===== src/rtl/frame_strobe_sequencer.sv =====
// frame_strobe_sequencer: drives FrameData, then pulses one FrameStrobe bit per accepted frame-write request
// Ports: UserCLK/reset (sync, active-high); req_valid/req_ready handshake with req_col/req_frame/req_data;
//        FrameData shared data word; FrameStrobe one-hot, bit col*MaxFramesPerCol+frame;
//        busy while a transaction runs; addr_err one-cycle pulse for a rejected out-of-range request
module frame_strobe_sequencer #(
    parameter int MaxFramesPerCol = 20,
    parameter int FrameBitsPerRow = 32,
    parameter int NumColumns      = 10,
    parameter int SETUP_CYCLES    = 1,
    parameter int STROBE_CYCLES   = 1,
    parameter int HOLD_CYCLES     = 1
) (
    input  logic                                  UserCLK,
    input  logic                                  reset,
    input  logic                                  req_valid,
    output logic                                  req_ready,
    input  logic [$clog2(NumColumns)-1:0]         req_col,
    input  logic [$clog2(MaxFramesPerCol)-1:0]    req_frame,
    input  logic [FrameBitsPerRow-1:0]            req_data,
    output logic [FrameBitsPerRow-1:0]            FrameData,
    output logic [NumColumns*MaxFramesPerCol-1:0] FrameStrobe,
    output logic                                  busy,
    output logic                                  addr_err
);
    localparam int CLW  = $clog2(NumColumns);
    localparam int FW   = $clog2(MaxFramesPerCol);
    localparam int SW   = NumColumns * MaxFramesPerCol;
    localparam int IW   = $clog2(SW);
    localparam int MAXP = (SETUP_CYCLES > STROBE_CYCLES)
                          ? ((SETUP_CYCLES > HOLD_CYCLES) ? SETUP_CYCLES : HOLD_CYCLES)
                          : ((STROBE_CYCLES > HOLD_CYCLES) ? STROBE_CYCLES : HOLD_CYCLES);
    localparam int CW   = $clog2(MAXP + 1);
    typedef enum logic [1:0] {IDLE, SETUP, STROBE, HOLD} state_t;
    state_t               state, state_d;
    logic [CW-1:0]        cnt, cnt_d, lim;
    logic [CLW-1:0]       col_q, col_d;
    logic [FW-1:0]        frame_q, frame_d;
    logic [FrameBitsPerRow-1:0] data_d;
    logic [SW-1:0]        strobe_d;
    logic [IW-1:0]        idx;
    logic                 addr_err_d, in_range, done;
    assign req_ready = state == IDLE;
    assign busy      = state != IDLE;
    always_comb begin
        in_range   = int'(req_col) < NumColumns && int'(req_frame) < MaxFramesPerCol;
        lim        = state == SETUP  ? CW'(SETUP_CYCLES - 1)
                   : state == STROBE ? CW'(STROBE_CYCLES - 1) : CW'(HOLD_CYCLES - 1);
        done       = cnt == lim;
        idx        = IW'(int'(col_q) * MaxFramesPerCol + int'(frame_q));
        state_d    = state;
        col_d      = col_q;
        frame_d    = frame_q;
        data_d     = FrameData;
        addr_err_d = 1'b0;
        case (state)
            IDLE: if (req_valid) begin
                if (in_range) begin
                    state_d = SETUP;
                    col_d   = req_col;
                    frame_d = req_frame;
                    data_d  = req_data;
                end else addr_err_d = 1'b1;
            end
            SETUP:   if (done) state_d = STROBE;
            STROBE:  if (done) state_d = HOLD;
            default: if (done) state_d = IDLE;
        endcase
        // counter restarts on every state entry; the strobe is decoded from the next state so it is registered
        cnt_d    = (state_d != state || state == IDLE) ? '0 : cnt + 1'b1;
        strobe_d = state_d == STROBE ? SW'(1) << idx : '0;
    end
    always_ff @(posedge UserCLK) begin
        if (reset) begin
            state       <= IDLE;
            cnt         <= '0;
            col_q       <= '0;
            frame_q     <= '0;
            FrameData   <= '0;
            FrameStrobe <= '0;
            addr_err    <= 1'b0;
        end else begin
            state       <= state_d;
            cnt         <= cnt_d;
            col_q       <= col_d;
            frame_q     <= frame_d;
            FrameData   <= data_d;
            FrameStrobe <= strobe_d;
            addr_err    <= addr_err_d;
        end
    end
endmodule

===== config.mk =====
export PLATFORM = ihp-sg13g2
export DESIGN_NAME = frame_strobe_sequencer
export DESIGN_NICKNAME = d
export VERILOG_FILES = /design/src/rtl/frame_strobe_sequencer.sv
export SDC_FILE = /design/constraint.sdc
export NUM_CORES = 1
export LEC_CHECK = 0
export CAP_MARGIN = 20
export CORE_ASPECT_RATIO = 0.75
export CORE_MARGIN = 25
export CORE_UTILIZATION = 50
export CTS_BUF_LIST = sg13g2_buf_4
export CTS_CLUSTER_DIAMETER = 30
export CTS_CLUSTER_SIZE = 4
export DETAILED_ROUTE_END_ITERATION = 16
export DONT_BUFFER_PORTS = 1
export PLACE_DENSITY = 0.76
export REMOVE_ABC_BUFFERS = 1
export SLEW_MARGIN = 20
export SYNTH_ARGS = -nofsm -noshare
export SYNTH_HDL_FRONTEND = slang
export SYNTH_SLANG_ARGS = --single-unit

===== constraint.sdc =====
create_clock -name UserCLK -period 1.69 [get_ports UserCLK]
set_input_delay 0.169 -clock UserCLK [delete_from_list [all_inputs] [get_ports UserCLK]]
set_output_delay 0.169 -clock UserCLK [all_outputs]
set_load 0.005 [all_outputs]

Word level (Yosys, flattened, before mapping)
Index checks and enable logic that the tools add are counted.

cells by class
  equal/unequal tests = 4
  bitwise operators = 3
  add/sub/neg operators = 2
  reductions and logical operators = 8
  shifts and indexed selects = 1
  mux-type cells = 7
  magnitude comparators = 2
  multipliers = 1

operator list
  operator               number
  $shl 1x8->200 const A  1
  $mux 2                 5
  $add 8x5->8            1
  $mul 4x3->6 const B    1
  $pmux 2 s3             1
  $lt 5x5->1 const B     1
  $eq 2x2->1 const B     2
  $lt 4x4->1 const B     1
  $reduce_or 2->1        2
  $not 1->1              3
  $reduce_and 3->1       1
  $reduce_or 3->1        1
  $eq 2x1->1 const B     1
  $logic_not 2->1        1
  $ne 2x2->1             1
  $reduce_bool 2->1      1
  $add 1x1->1 const B    1
  $logic_and 1x1->1      1
  $logic_or 1x1->1       1
  $mux 1                 1

word-level totals
  logic and storage cells = 35
  output and inout bits = 235
  input port bits = 44
  register bits = 245

Logic depth before layout (Yosys ltp)
Gate-level depths: netlist of run 1.

  depth after elaboration = 8
  mapped depth = 11
  gate-level depth less buffers = 6

Worst setup path before layout of run 1
OpenSTA, ideal clock, no wires.

  path kind = flip-flop to flip-flop
  start = register col_q[0]
  end = register FrameStrobe[95]
  cell stages (with the launch flop) = 9
  slack = 369 ps
  required time = 1559 ps
  buffers on the path = 3
  period minus slack after synthesis = 1321 ps
  arrival time = 1190 ps
  library setup time = 131 ps
  cells stage by stage = dfrbpq_1 buf_8 buf_4 nand2_1 o21ai_1 xnor2_1 buf_8 nand4_1 nor3_2

between the ends
  cells in the longest elaborated chain, start to end = 3

RTL lines
  element                 RTL line  source
  from (decl)             36        logic [CLW-1:0] col_q, col_d;
  from (signal assigned)  84        col_q <= col_d;
  $mul 4x3->6             49        idx = IW'(int'(col_q) * MaxFramesPerCol + int'(frame_q));
  $add 8x5->8             49
  $shl 1x8->200           70        strobe_d = state_d == STROBE ? SW'(1) << idx : '0;
  to (signal assigned)    87        FrameStrobe <= strobe_d;
  to (decl)               21        output logic [NumColumns*MaxFramesPerCol-1:0] FrameStrobe,

No other way between the ends.
A chain may end at the register's enable or synchronous reset.

Final worst setup path of run 1
  start = register frame_q[2]
  end = register FrameStrobe[72]

between the ends
  cells in the longest elaborated chain, start to end = 2

RTL lines
  element                 RTL line  source
  from (decl)             37        logic [FW-1:0] frame_q, frame_d;
  from (signal assigned)  85        frame_q <= frame_d;
  $add 8x5->8             49
  $shl 1x8->200           70

No other way between the ends.

==> results of run 1 <==
==> final cells by class <==
class | count | share of cell area
clock inverters | 22 | 0.00618
flip-flops and latches | 245 | 0.546
repair buffers | 190 | 0.0901
tie cells | 246 | 0.0811
inverters | 10 | 0.00256
multi-input cells | 518 | 0.210
clock buffers | 97 | 0.0640
==> path summary, 6_finish.rpt <==
check,start,end,slack (ns)
worst max-delay path,frame_q[2],FrameStrobe[72],0.08
worst min-delay path,reset,FrameStrobe[133],0.05
worst max register to register,frame_q[2],FrameStrobe[72],0.08
worst min register to register,FrameData[24],FrameData[24],0.33
==> placed cells by master (no fill, tap or decap), drive strengths merged, types with 14 or more instances in the layout <==
cell type	count
nor4	22
dfrbpq	245
a21oi	53
nand3	15
nor2	122
a22oi	14
nand2	108
inv	32
dlygate4sd3	45
tiehi	245
o21ai	29
buf	242
nor3	75
==> what timing repair did <==
item,4_1_cts,5_1_grt
setup buffers,3,15
pin swaps,1,6
endpoints found under the setup margin,3,148
gates resized for setup,1,32
hold buffers,44,1
hold endpoints to repair,44,4
==> metal layers <==
layer	track usage	vias up	wire length, um
Metal5	0	-	67
Metal4	0.00275	8	977
Metal3	0.158	184	19200
Metal2	0.227	3250	21700
Metal1	-	3715	-
==> registers in the layout, summed over array words and instances, names as in the netlist <==
register     flops
col_q            4
FrameStrobe    200
frame_q          5
addr_err         1
state            2
FrameData       32
cnt              1
==> stage by stage <==
stage / cells / hold slack, ns
after global routing: 1328 / 0.0388
final: 1328 / 0.0535
after detailed placement: 1138 / 0.246
after global placement: 1137 / 0.239
after CTS: 1304 / 0.00181
after floorplan: 1019 / 0.222
==> worst register-to-register path, stage by stage, from the launching register on <==
cell	delay [ns]
dfrbpq_1	0.25
buf_4	0.16
o21ai_1	0.11
a22oi_1	0.12
a21oi_2	0.10
or2_1	0.14
xnor2_1	0.15
buf_4	0.13
buf_1	0.15
nor4_1	0.14
==> power groups by stage <==
stage | Sequential [W] | Combinational [W] | Clock, W
floorplan | 0.00803 | 0.000293 | 0
global placement | 0.00803 | 0.000523 | 0
detailed placement | 0.00803 | 0.000534 | 0
CTS | 0.00795 | 0.000617 | 0.00373
global route | 0.00795 | 0.000744 | 0.00403
finish | 0.00795 | 0.000673 | 0.00371
==> logic make-up (layout without fill, tap and decap cells) <==
| logic type | count (synthesis) | after routing | share of synthesized area |
|---|---|---|---|
| muxes | 1 | 1 | 0.00104 |
| DFF | 245 | 245 | 0.687 |
| and+or+nand+nor | 404 | 404 | 0.196 |
| buffers and inverters | 99 | 319 | 0.0498 |
| AOI/OAI and AO/OA | 103 | 103 | 0.0566 |
| xor gates and xnor gates | 10 | 10 | 0.00831 |
| other | 2 | 246 | 0.000831 |
==> flow_metrics.env, run 1 <==
export IMPL_p_clk_frac=0.301
export IMPL_setup_viol=0
export IMPL_finalHoldViolations=0
export IMPL_grt_overflow=0
export IMPL_cp_num_cells=9
export IMPL_chipHeight_um=212
export IMPL_cts_clk_slew_worst_paths_ns=0.04
export IMPL_final_util=0.645
export IMPL_failed_checks="fanout limit"
export IMPL_fmax_mhz=622
export IMPL_worstSetupPathType="reg -> reg"
export IMPL_synth_most_common_cell="dfrbpq_1"
export IMPL_power_leakage_nw=873
export IMPL_antenna_found_initial=0
export IMPL_track_usage=0.0953
export IMPL_drv_cap=0
export IMPL_cp_start_kind="register"
export IMPL_ir_worst_vdd_v=0.0127
export IMPL_arrival_ns=1.87
export IMPL_yosysTopAreaCell="dfrbpq_1"
export IMPL_period_share=0.951
export IMPL_syn_inst=864
export IMPL_clock_sinks=245
export IMPL_cp_max_fo=8
export IMPL_dieArea_sq_um=56300
export IMPL_slew_headroom=0.870
export IMPL_cts_tree="done"
export IMPL_r2r_cells=9
export IMPL_via_count=7157
export IMPL_avgSynthCellArea_sq_um=20.2
export IMPL_floorplan_initialDensity=0.511
export IMPL_grt_pass1_vias=7285
export IMPL_die_w_um=266
export IMPL_nets=1341
export IMPL_yosys_top_cells_area="dfrbpq_1 69%, nor2_1 5.0%, nand2_1 4.4%"
export IMPL_finalInstanceArea_sq_um=22000
export IMPL_io_buffers=0
export IMPL_clock_latency_ns=0.42
export IMPL_core_area_sq_um=34100
export IMPL_n_tap_cell=0
export IMPL_p_sw_w=0.00205
export IMPL_seqPwrFrac=0.645
export IMPL_critical_path_top_delay_family="buffers and inverters"
export IMPL_gp_congestion=0.583
export IMPL_fin_tns_setup_ns=0
export IMPL_internal_power_w=0.0103
export IMPL_path_buf_inv=3
export IMPL_power_w=0.0123
export IMPL_grt_pass1_wl_mm=59.6
export IMPL_final_layout_size_suffix_gt1_frac=0.133
export IMPL_cts_buffers=86
export IMPL_drv_slew=0
export IMPL_swShare=0.166
export IMPL_drv_fanout=1
export IMPL_status="complete, but fails checks"
export IMPL_crit_top_cell="buf_4"
export IMPL_power_density_nw_per_um2=560
export IMPL_cts_buffer_depth=3
export IMPL_rows=42
export IMPL_path_cells="buf_4 > o21ai_1 > a22oi_1 > a21oi_2 > or2_1 > xnor2_1 > buf_4 > buf_1 > nor4_1"
export IMPL_htreeDepth=4
export IMPL_diodes=0
export IMPL_first_iter_violations=638
export IMPL_regArea_sq_um=12000
export IMPL_worst_ep_required_time_ns=1.95
export IMPL_ios=279
export IMPL_multiInputGateArea_sq_um=4630
export IMPL_syn_area_sq_um=17500
export IMPL_place_ws_ns=0.000344
export IMPL_drc_errors=0
export IMPL_ys_warn_count=1
export IMPL_worst_pin_slew_ns=0.327
export IMPL_avgRoutedWirePerCell_um=31.6
export IMPL_fin_crit_ns=1.61
export IMPL_hold_path_class="in -> reg"
export IMPL_skew_ns=0.0220
export IMPL_synth_flop_cell="dfrbpq_1"
export IMPL_viasPerCell=5.39
export IMPL_dp_hpwl_mm=31.3
export IMPL_syn2layout_area_growth_pct=26.1
export IMPL_grt_max_degree=45
export IMPL_cts_root_buf="buf_4"
export IMPL_synth_seq_cells=245
export IMPL_pwr_share_comb=0.055
export IMPL_finalWorstSetupSlack_ns=0.0820
export IMPL_yosys_top_cells_count="245 x dfrbpq_1, 120 x nor2_1, 106 x nand2_1, 71 x nor3_1, 60 x buf_1"
export IMPL_fillers=1624
export IMPL_yosys_cell_types_count=34
export IMPL_drt_pass1_iter_count=4
export IMPL_cp_slowest_cell="dfrbpq_1"
export IMPL_ant_nets=0
export IMPL_cpPeakStageDelay_ns=0.25
export IMPL_totalWireLength_mm=41.9
export IMPL_synth_top_cell_area_share=0.687
export IMPL_worstHoldPathCells=4
export IMPL_placed_area_sq_um=19400
export IMPL_ys_seq_area_frac=0.687
export IMPL_crit_path_end_kind="register"
(Power assumes the default switching activity.)
==> run 2, diff against run 1 <==
--- a/config.mk
+++ b/config.mk
@@ -6,6 +6,8 @@
 export NUM_CORES = 1
 export LEC_CHECK = 0
 export CAP_MARGIN = 20
+export CELL_PAD_IN_SITES_DETAIL_PLACEMENT = 0
+export CELL_PAD_IN_SITES_GLOBAL_PLACEMENT = 1
 export CORE_ASPECT_RATIO = 0.75
 export CORE_MARGIN = 25
 export CORE_UTILIZATION = 50
@@ -14,7 +16,7 @@
 export CTS_CLUSTER_SIZE = 4
 export DETAILED_ROUTE_END_ITERATION = 16
 export DONT_BUFFER_PORTS = 1
-export PLACE_DENSITY = 0.76
+export PLACE_DENSITY = 0.9
 export REMOVE_ABC_BUFFERS = 1
 export SLEW_MARGIN = 20
 export SYNTH_ARGS = -nofsm -noshare
==> run 2 against run 1 <==
Against the previous run:
- the flow still finishes with violations (fanout limit)
- global-route usage down 0.10 points
- clock-buffer cell count unchanged
- core utilization down 0.26 points
- maximum frequency up 1.5%
- worst setup slack better by 0.023 ns
- first-iteration DRC count down 9.1%
- critical path depth up 2
- design area down 0.40%
- largest power group unchanged
- combinational power down 2%
- hold slack better by 0.042 ns
- power down 0.85%
==> flow_metrics.env, run 2 (synthesized netlist as in run 1, its figures left out) <==
export IMPL_layout_commonest_cell="tiehi"
export IMPL_io_buffers=0
export IMPL_swShare=0.161
export IMPL_totalWireLength_mm=41.6
export IMPL_nets=1342
export IMPL_drc_errors=0
export IMPL_multiInputGateArea_sq_um=4610
export IMPL_power_leakage_nw=869
export IMPL_cts_root_buf="buf_4"
export IMPL_final_util=0.642
export IMPL_chipHeight_um=212
export IMPL_failed_checks="fanout limit"
export IMPL_setup_viol=0
export IMPL_reg_top3="FrameStrobe x200, FrameData x32, frame_q x5"
export IMPL_p_sw_w=0.00196
export IMPL_ant_nets=0
export IMPL_drv_cap=0
export IMPL_seqPwrFrac=0.650
export IMPL_clock_sinks=245
export IMPL_avgRoutedWirePerCell_um=31.4
export IMPL_worst_pin_slew_ns=0.339
export IMPL_internal_power_w=0.0103
export IMPL_ir_worst_vdd_v=0.00869
export IMPL_diodes=0
export IMPL_pwr_share_comb=0.054
export IMPL_drv_fanout=1
export IMPL_core_area_sq_um=34100
export IMPL_use_metal2=0.234
export IMPL_hold_path_class="in -> reg"
export IMPL_first_iter_violations=580
export IMPL_fillers=1674
export IMPL_track_usage=0.0943
export IMPL_power_density_nw_per_um2=558
export IMPL_busiest_layer="Metal2"
export IMPL_cts_tree="done"
export IMPL_cts_buffers=83
export IMPL_syn2layout_area_growth_pct=25.6
export IMPL_drv_slew=0
export IMPL_grt_util_metal4=0.00153
export IMPL_arrival_ns=1.87
export IMPL_largest_reg_flops=200
export IMPL_clock_latency_ns=0.42
export IMPL_cp_start_kind="register"
export IMPL_worst_ep_required_time_ns=1.97
export IMPL_finalHoldViolations=0
export IMPL_drt_pass1_iter_count=5
export IMPL_htreeDepth=4
export IMPL_regArea_sq_um=12000
export IMPL_gr_usage_metal3=0.150
export IMPL_antenna_found_initial=0
export IMPL_timing_hold_ws_ns=0.0951
export IMPL_gp_congestion=0.566
export IMPL_status="complete, but fails checks"
export IMPL_period_share=0.938
export IMPL_floorplan_initialDensity=0.511
export IMPL_route_metal3_wl_mm=18.5
export IMPL_p_clk_frac=0.296
export IMPL_worstSetupStartpoint="col_q[2]"
export IMPL_fin_crit_ns=1.58
export IMPL_wl_metal2_mm=21.6
export IMPL_dieArea_sq_um=56300
export IMPL_viasPerCell=5.45
export IMPL_crit_path_end_kind="register"
export IMPL_ios=279
export IMPL_grt_pass1_vias=7154
export IMPL_skew_ns=0.0111
export IMPL_cts_buffer_depth=3
export IMPL_dp_hpwl_mm=31.4
export IMPL_cts_clk_slew_worst_paths_ns=0.04
export IMPL_fmax_mhz=631
export IMPL_grt_pass1_wl_mm=58.5
export IMPL_grt_max_degree=45
export IMPL_regMostFlops="FrameStrobe"
export IMPL_final_cell_mix="245 x tiehi, 241 x dfrbpq_1, 120 x nor2_1"
export IMPL_hp_start="reset"
export IMPL_rows=42
export IMPL_cp_max_fo=8
export IMPL_via_count=7215
export IMPL_worstSetupPathType="reg -> reg"
export IMPL_wl_metal4_mm=1.44
export IMPL_grt_overflow=0
export IMPL_final_layout_size_suffix_gt1_frac=0.115
export IMPL_r2r_start="col_q[2]"
export IMPL_slew_headroom=0.865
export IMPL_die_w_um=266
export IMPL_n_tap_cell=0
[run 2: power by group through the flow]
stage	sequential, W	combinational (W)	clock [W]
2_1_floorplan	0.00803	0.000293	0
3_3_place_gp	0.00803	0.000527	0
3_5_place_dp	0.00803	0.000532	0
4_1_cts	0.00795	0.000613	0.00364
5_1_grt	0.00795	0.000733	0.00392
6_report	0.00795	0.000660	0.00362
[run 2: final cells by class]
type	count	share of cell area
Sequential cell	245	0.548
Inverter	10	0.00257
Multi-Input combinational cell	518	0.210
Clock buffer	97	0.0642
Timing Repair Buffer	194	0.0896
Clock inverter	15	0.00406
Tie cell	246	0.0814
[run 2: routing by layer]
metal / up-vias / part of all wire
Metal1: 3722 / -
Metal2: 3276 / 0.52
Metal3: 215 / 0.45
Metal4: 2 / 0.035
Metal5: - / 0.00017
[run 2: path summary, 6_finish.rpt]
check                                        to  slack (ns)  cells past startpoint
worst min-delay path            FrameStrobe[60]         0.1                      4
worst max register to register  FrameStrobe[13]        0.11                     11
worst max-delay path            FrameStrobe[13]        0.11                     11
worst min register to register    FrameData[21]        0.32                      2
[run 2: worst max-delay path, stage by stage, from the launching register on]
cell      delay, ns
dfrbpq_1       0.18
buf_1          0.14
buf_1          0.18
xnor2_1        0.12
nand2_1        0.10
o21ai_1        0.06
a221oi_1       0.05
buf_2          0.10
a22oi_1        0.14
buf_4          0.18
buf_1          0.15
nor3_1         0.06
[run 2: repair_timing]
| action | 4_1_cts | 5_1_grt |
|---|---|---|
| gates resized for setup | 0 | 18 |
| hold endpoints to repair | 44 | 3 |
| pin swaps | 1 | 5 |
| setup buffers | 1 | 8 |
| endpoints found under the setup margin | 8 | 135 |
| hold buffers | 45 | 1 |
[run 2: metrics by stage]
stage | instances | power, W | TNS, ns | worst slack [ns] | area (sq um)
2_1_floorplan | 1019 | 0.00832 | -20.35 | -0.261 | 18400
3_3_place_gp | 1151 | 0.00856 | 0 | 0.0375 | 19500
3_5_place_dp | 1151 | 0.00856 | 0 | 0.000834 | 19500
4_1_cts | 1309 | 0.0122 | 0 | 0.00392 | 21700
5_1_grt | 1325 | 0.0126 | -0.00644 | -0.00644 | 21900
6_report | 1325 | 0.0122 | 0 | 0.105 | 21900
==> run 3, diff against run 2 <==
--- a/config.mk
+++ b/config.mk
@@ -5,6 +5,7 @@
 export SDC_FILE = /design/constraint.sdc
 export NUM_CORES = 1
 export LEC_CHECK = 0
+export ABC_AREA = 1
 export CAP_MARGIN = 20
 export CELL_PAD_IN_SITES_DETAIL_PLACEMENT = 0
 export CELL_PAD_IN_SITES_GLOBAL_PLACEMENT = 1
@@ -16,7 +17,8 @@
 export CTS_CLUSTER_SIZE = 4
 export DETAILED_ROUTE_END_ITERATION = 16
 export DONT_BUFFER_PORTS = 1
-export PLACE_DENSITY = 0.9
+export GPL_TIMING_DRIVEN = 0
+export PLACE_DENSITY = 0.89
 export REMOVE_ABC_BUFFERS = 1
 export SLEW_MARGIN = 20
 export SYNTH_ARGS = -nofsm -noshare
==> run 3 against run 2 <==
Against the previous run:
- the run still ends with fanout limit unresolved
- core utilization is 2.2 points higher
- design area grew 4.6%
- critical path depth stayed put
- register-to-register slack got worse by 0.06 ns
- synthesized area is 2.2% higher
- sequential cell count did not move
- sequential power rose by 0.6%
- die area up 1.7%
- routed wire length is 3.8% higher
- power up 4.8%
- combinational power is 61% higher
- critical path type unchanged
- global-route usage grew 0.24 points
==> flow_metrics.env, run 3 <==
export IMPL_syn_area_sq_um=17800
export IMPL_ios=279
export IMPL_cts_tree="done"
export IMPL_n_tap_cell=0
export IMPL_nets=1341
export IMPL_via_count=7056
export IMPL_worst_ep_required_time_ns=1.98
export IMPL_syn2layout_area_growth_pct=28.5
export IMPL_r2r_start="frame_q[2]"
export IMPL_grt_pass1_vias=7270
export IMPL_reg_top3="FrameStrobe x200, FrameData x32, frame_q x5"
export IMPL_chipHeight_um=214
export IMPL_drv_cap=0
export IMPL_fin_crit_ns=1.65
export IMPL_arrival_ns=1.94
export IMPL_r2r_cells=11
export IMPL_first_iter_violations=468
export IMPL_wl_metal2_mm=24.0
export IMPL_gp_congestion=0.577
export IMPL_worstSetupPathType="reg -> reg"
export IMPL_avgSynthCellArea_sq_um=20.9
export IMPL_fin_tns_setup_ns=0
export IMPL_yosys_top_cells_area="dfrbpq_1 67%, nor3_1 4.9%, nor2b_1 4.9%"
export IMPL_floorplan_initialDensity=0.517
export IMPL_synth_seq_cells=245
export IMPL_slew_headroom=0.900
export IMPL_crit_path_end_kind="register"
export IMPL_cts_clk_slew_worst_paths_ns=0.04
export IMPL_worstHoldPathCells=4
export IMPL_cp_start_kind="register"
export IMPL_route_metal3_wl_mm=18.4
export IMPL_clock_latency_ns=0.43
export IMPL_yosys_top_cells_count="245 x dfrbpq_1, 97 x nor3_1, 96 x nor2b_1, 65 x nand2_1, 46 x o21ai_1"
export IMPL_hold_path_class="in -> reg"
export IMPL_ys_warn_count=1
export IMPL_hold_path_endpoint="frame_q[4]"
export IMPL_failed_checks="fanout limit"
export IMPL_largest_reg_flops=200
export IMPL_power_leakage_nw=859
export IMPL_synth_most_common_cell="dfrbpq_1"
export IMPL_rows=42
export IMPL_cp_max_fo=8
export IMPL_finalHoldViolations=0
export IMPL_grt_overflow=0
export IMPL_dp_hpwl_mm=32.6
export IMPL_grt_pass1_wl_mm=60.5
export IMPL_fillers=1641
export IMPL_ant_nets=0
export IMPL_reg2reg_setup_slack_ns=0.04
export IMPL_final_cell_mix="245 x tiehi, 240 x dfrbpq_1, 119 x buf_4"
export IMPL_final_util=0.664
export IMPL_track_usage=0.0967
export IMPL_io_buffers=0
export IMPL_synth_flop_cell="dfrbpq_1"
export IMPL_hp_start="reset"
export IMPL_htreeDepth=4
export IMPL_ys_seq_area_frac=0.673
export IMPL_grt_max_degree=17
export IMPL_cts_buffers=88
export IMPL_cts_root_buf="buf_4"
export IMPL_drv_fanout=1
export IMPL_regMostFlops="FrameStrobe"
export IMPL_status="complete, but fails checks"
export IMPL_wl_metal4_um=799
export IMPL_synth_top_cell_area_share=0.673
export IMPL_final_layout_size_suffix_gt1_frac=0.233
export IMPL_timing_hold_ws_ns=0.0561
export IMPL_worst_pin_slew_ns=0.251
export IMPL_viasPerCell=5.30
export IMPL_layout_commonest_cell="tiehi"
export IMPL_period_share=0.974
export IMPL_drc_errors=0
export IMPL_totalWireLength_mm=43.2
export IMPL_drv_slew=0
export IMPL_antenna_found_initial=0
export IMPL_power_density_nw_per_um2=558
export IMPL_rsz0062_at_grt="yes"
export IMPL_diodes=0
export IMPL_drt_pass1_iter_count=5
export IMPL_power_w=0.0128
export IMPL_syn_inst=855
export IMPL_fmax_mhz=607
export IMPL_skew_ns=0.0188
export IMPL_clock_sinks=245
export IMPL_dieArea_sq_um=57300
export IMPL_worstSetupStartpoint="frame_q[2]"
export IMPL_ir_worst_vdd_v=0.00726
export IMPL_cts_buffer_depth=3
export IMPL_yosys_cell_types_count=33
export IMPL_yosysTopAreaCell="dfrbpq_1"
export IMPL_setup_viol=0
export IMPL_die_w_um=268
export IMPL_r2r_end="FrameStrobe[46]"
export IMPL_avgRoutedWirePerCell_um=32.4
export IMPL_core_area_sq_um=34500
==> run 3: changes by cell type after synthesis, sizes merged, moves of 11 or more <==
| cell | before | now |
|---|---|---|
| nor2b | 10 | 113 |
| nor2 | 122 | 61 |
| inv | 10 | 50 |
| nand2 | 108 | 77 |
| nor3 | 75 | 105 |
| buf | 89 | 65 |
| o21ai | 29 | 46 |
| a22oi | 14 | 0 |
| nor4 | 22 | 8 |
| nand4 | 11 | 0 |
==> run 3: worst max path at each step <==
stage	endpoint	slack, ns	cells after the start
after floorplan	FrameStrobe[0]	-2.61	6
after global placement	FrameStrobe[113]	-4.87	6
after detailed placement	FrameStrobe[107]	-0.94	13
after CTS	FrameStrobe[110]	0.0005	12
after global routing	FrameStrobe[174]	-0.09	11
final	FrameStrobe[46]	0.04	11
==> run 3: power by group <==
part	internal [W]	switching, W
Clock	0.00215	0.00159
Combinational	0.000430	0.000634
Sequential	0.00795	0.0000538
Total	0.0105	0.00228
==> run 3: through the flow <==
step / cell area [sq um] / std cells / setup slack (ns)
5_1_grt: 22900 / 1331 / -0.0900
4_1_cts: 22200 / 1311 / 0.000538
2_1_floorplan: 18700 / 1034 / -2.61
3_5_place_dp: 19400 / 1131 / -0.941
6_report: 22900 / 1331 / 0.0436
3_3_place_gp: 18700 / 1034 / -4.87
==> run 3: cells by family after synthesis <==
logic type | after synthesis | synth area share
other | 2 | 0.000813
XOR/XNOR | 10 | 0.00813
AO/OA/AOI/OAI | 91 | 0.0466
AND/OR/NAND/NOR | 392 | 0.204
buffers and inverters | 115 | 0.0682
flip-flops | 245 | 0.673
==> run 3: repair_timing <==
item	in CTS	in global routing
hold buffers	44	0
pin swaps	11	18
setup buffers	13	23
resized for setup	96	100
endpoints found under the setup margin	200	197
endpoints found under the hold margin	43	0
==> run 3: area by class of cell <==
| type | instances | area (sq um) | share of cell area |
|---|---|---|---|
| flip-flops and latches | 245 | 12000 | 0.524 |
| multi-input cells | 493 | 4860 | 0.212 |
| repair buffers | 173 | 2390 | 0.104 |
| tie cells | 246 | 1790 | 0.0778 |
| clock buffers | 97 | 1410 | 0.0614 |
| inverters | 50 | 307 | 0.0134 |
| clock inverters | 27 | 169 | 0.00736 |
==> run 3: metal layers <==
layer / share of wire / GRT usage / vias up
Metal1: - / - / 3627
Metal2: 0.55 / 0.248 / 3313
Metal5: 0 / 0 / -
Metal3: 0.43 / 0.150 / 116
Metal4: 0.019 / 0 / 0
==> run 3: worst max-delay path, stage by stage (launching register included) <==
cell	delay, ns
dfrbpq_1	0.21
nand2_2	0.07
o21ai_1	0.17
buf_1	0.11
buf_1	0.10
xnor2_1	0.16
buf_8	0.12
buf_4	0.10
nor3_2	0.17
nand2_2	0.10
nor2_1	0.09
nor2b_1	0.11
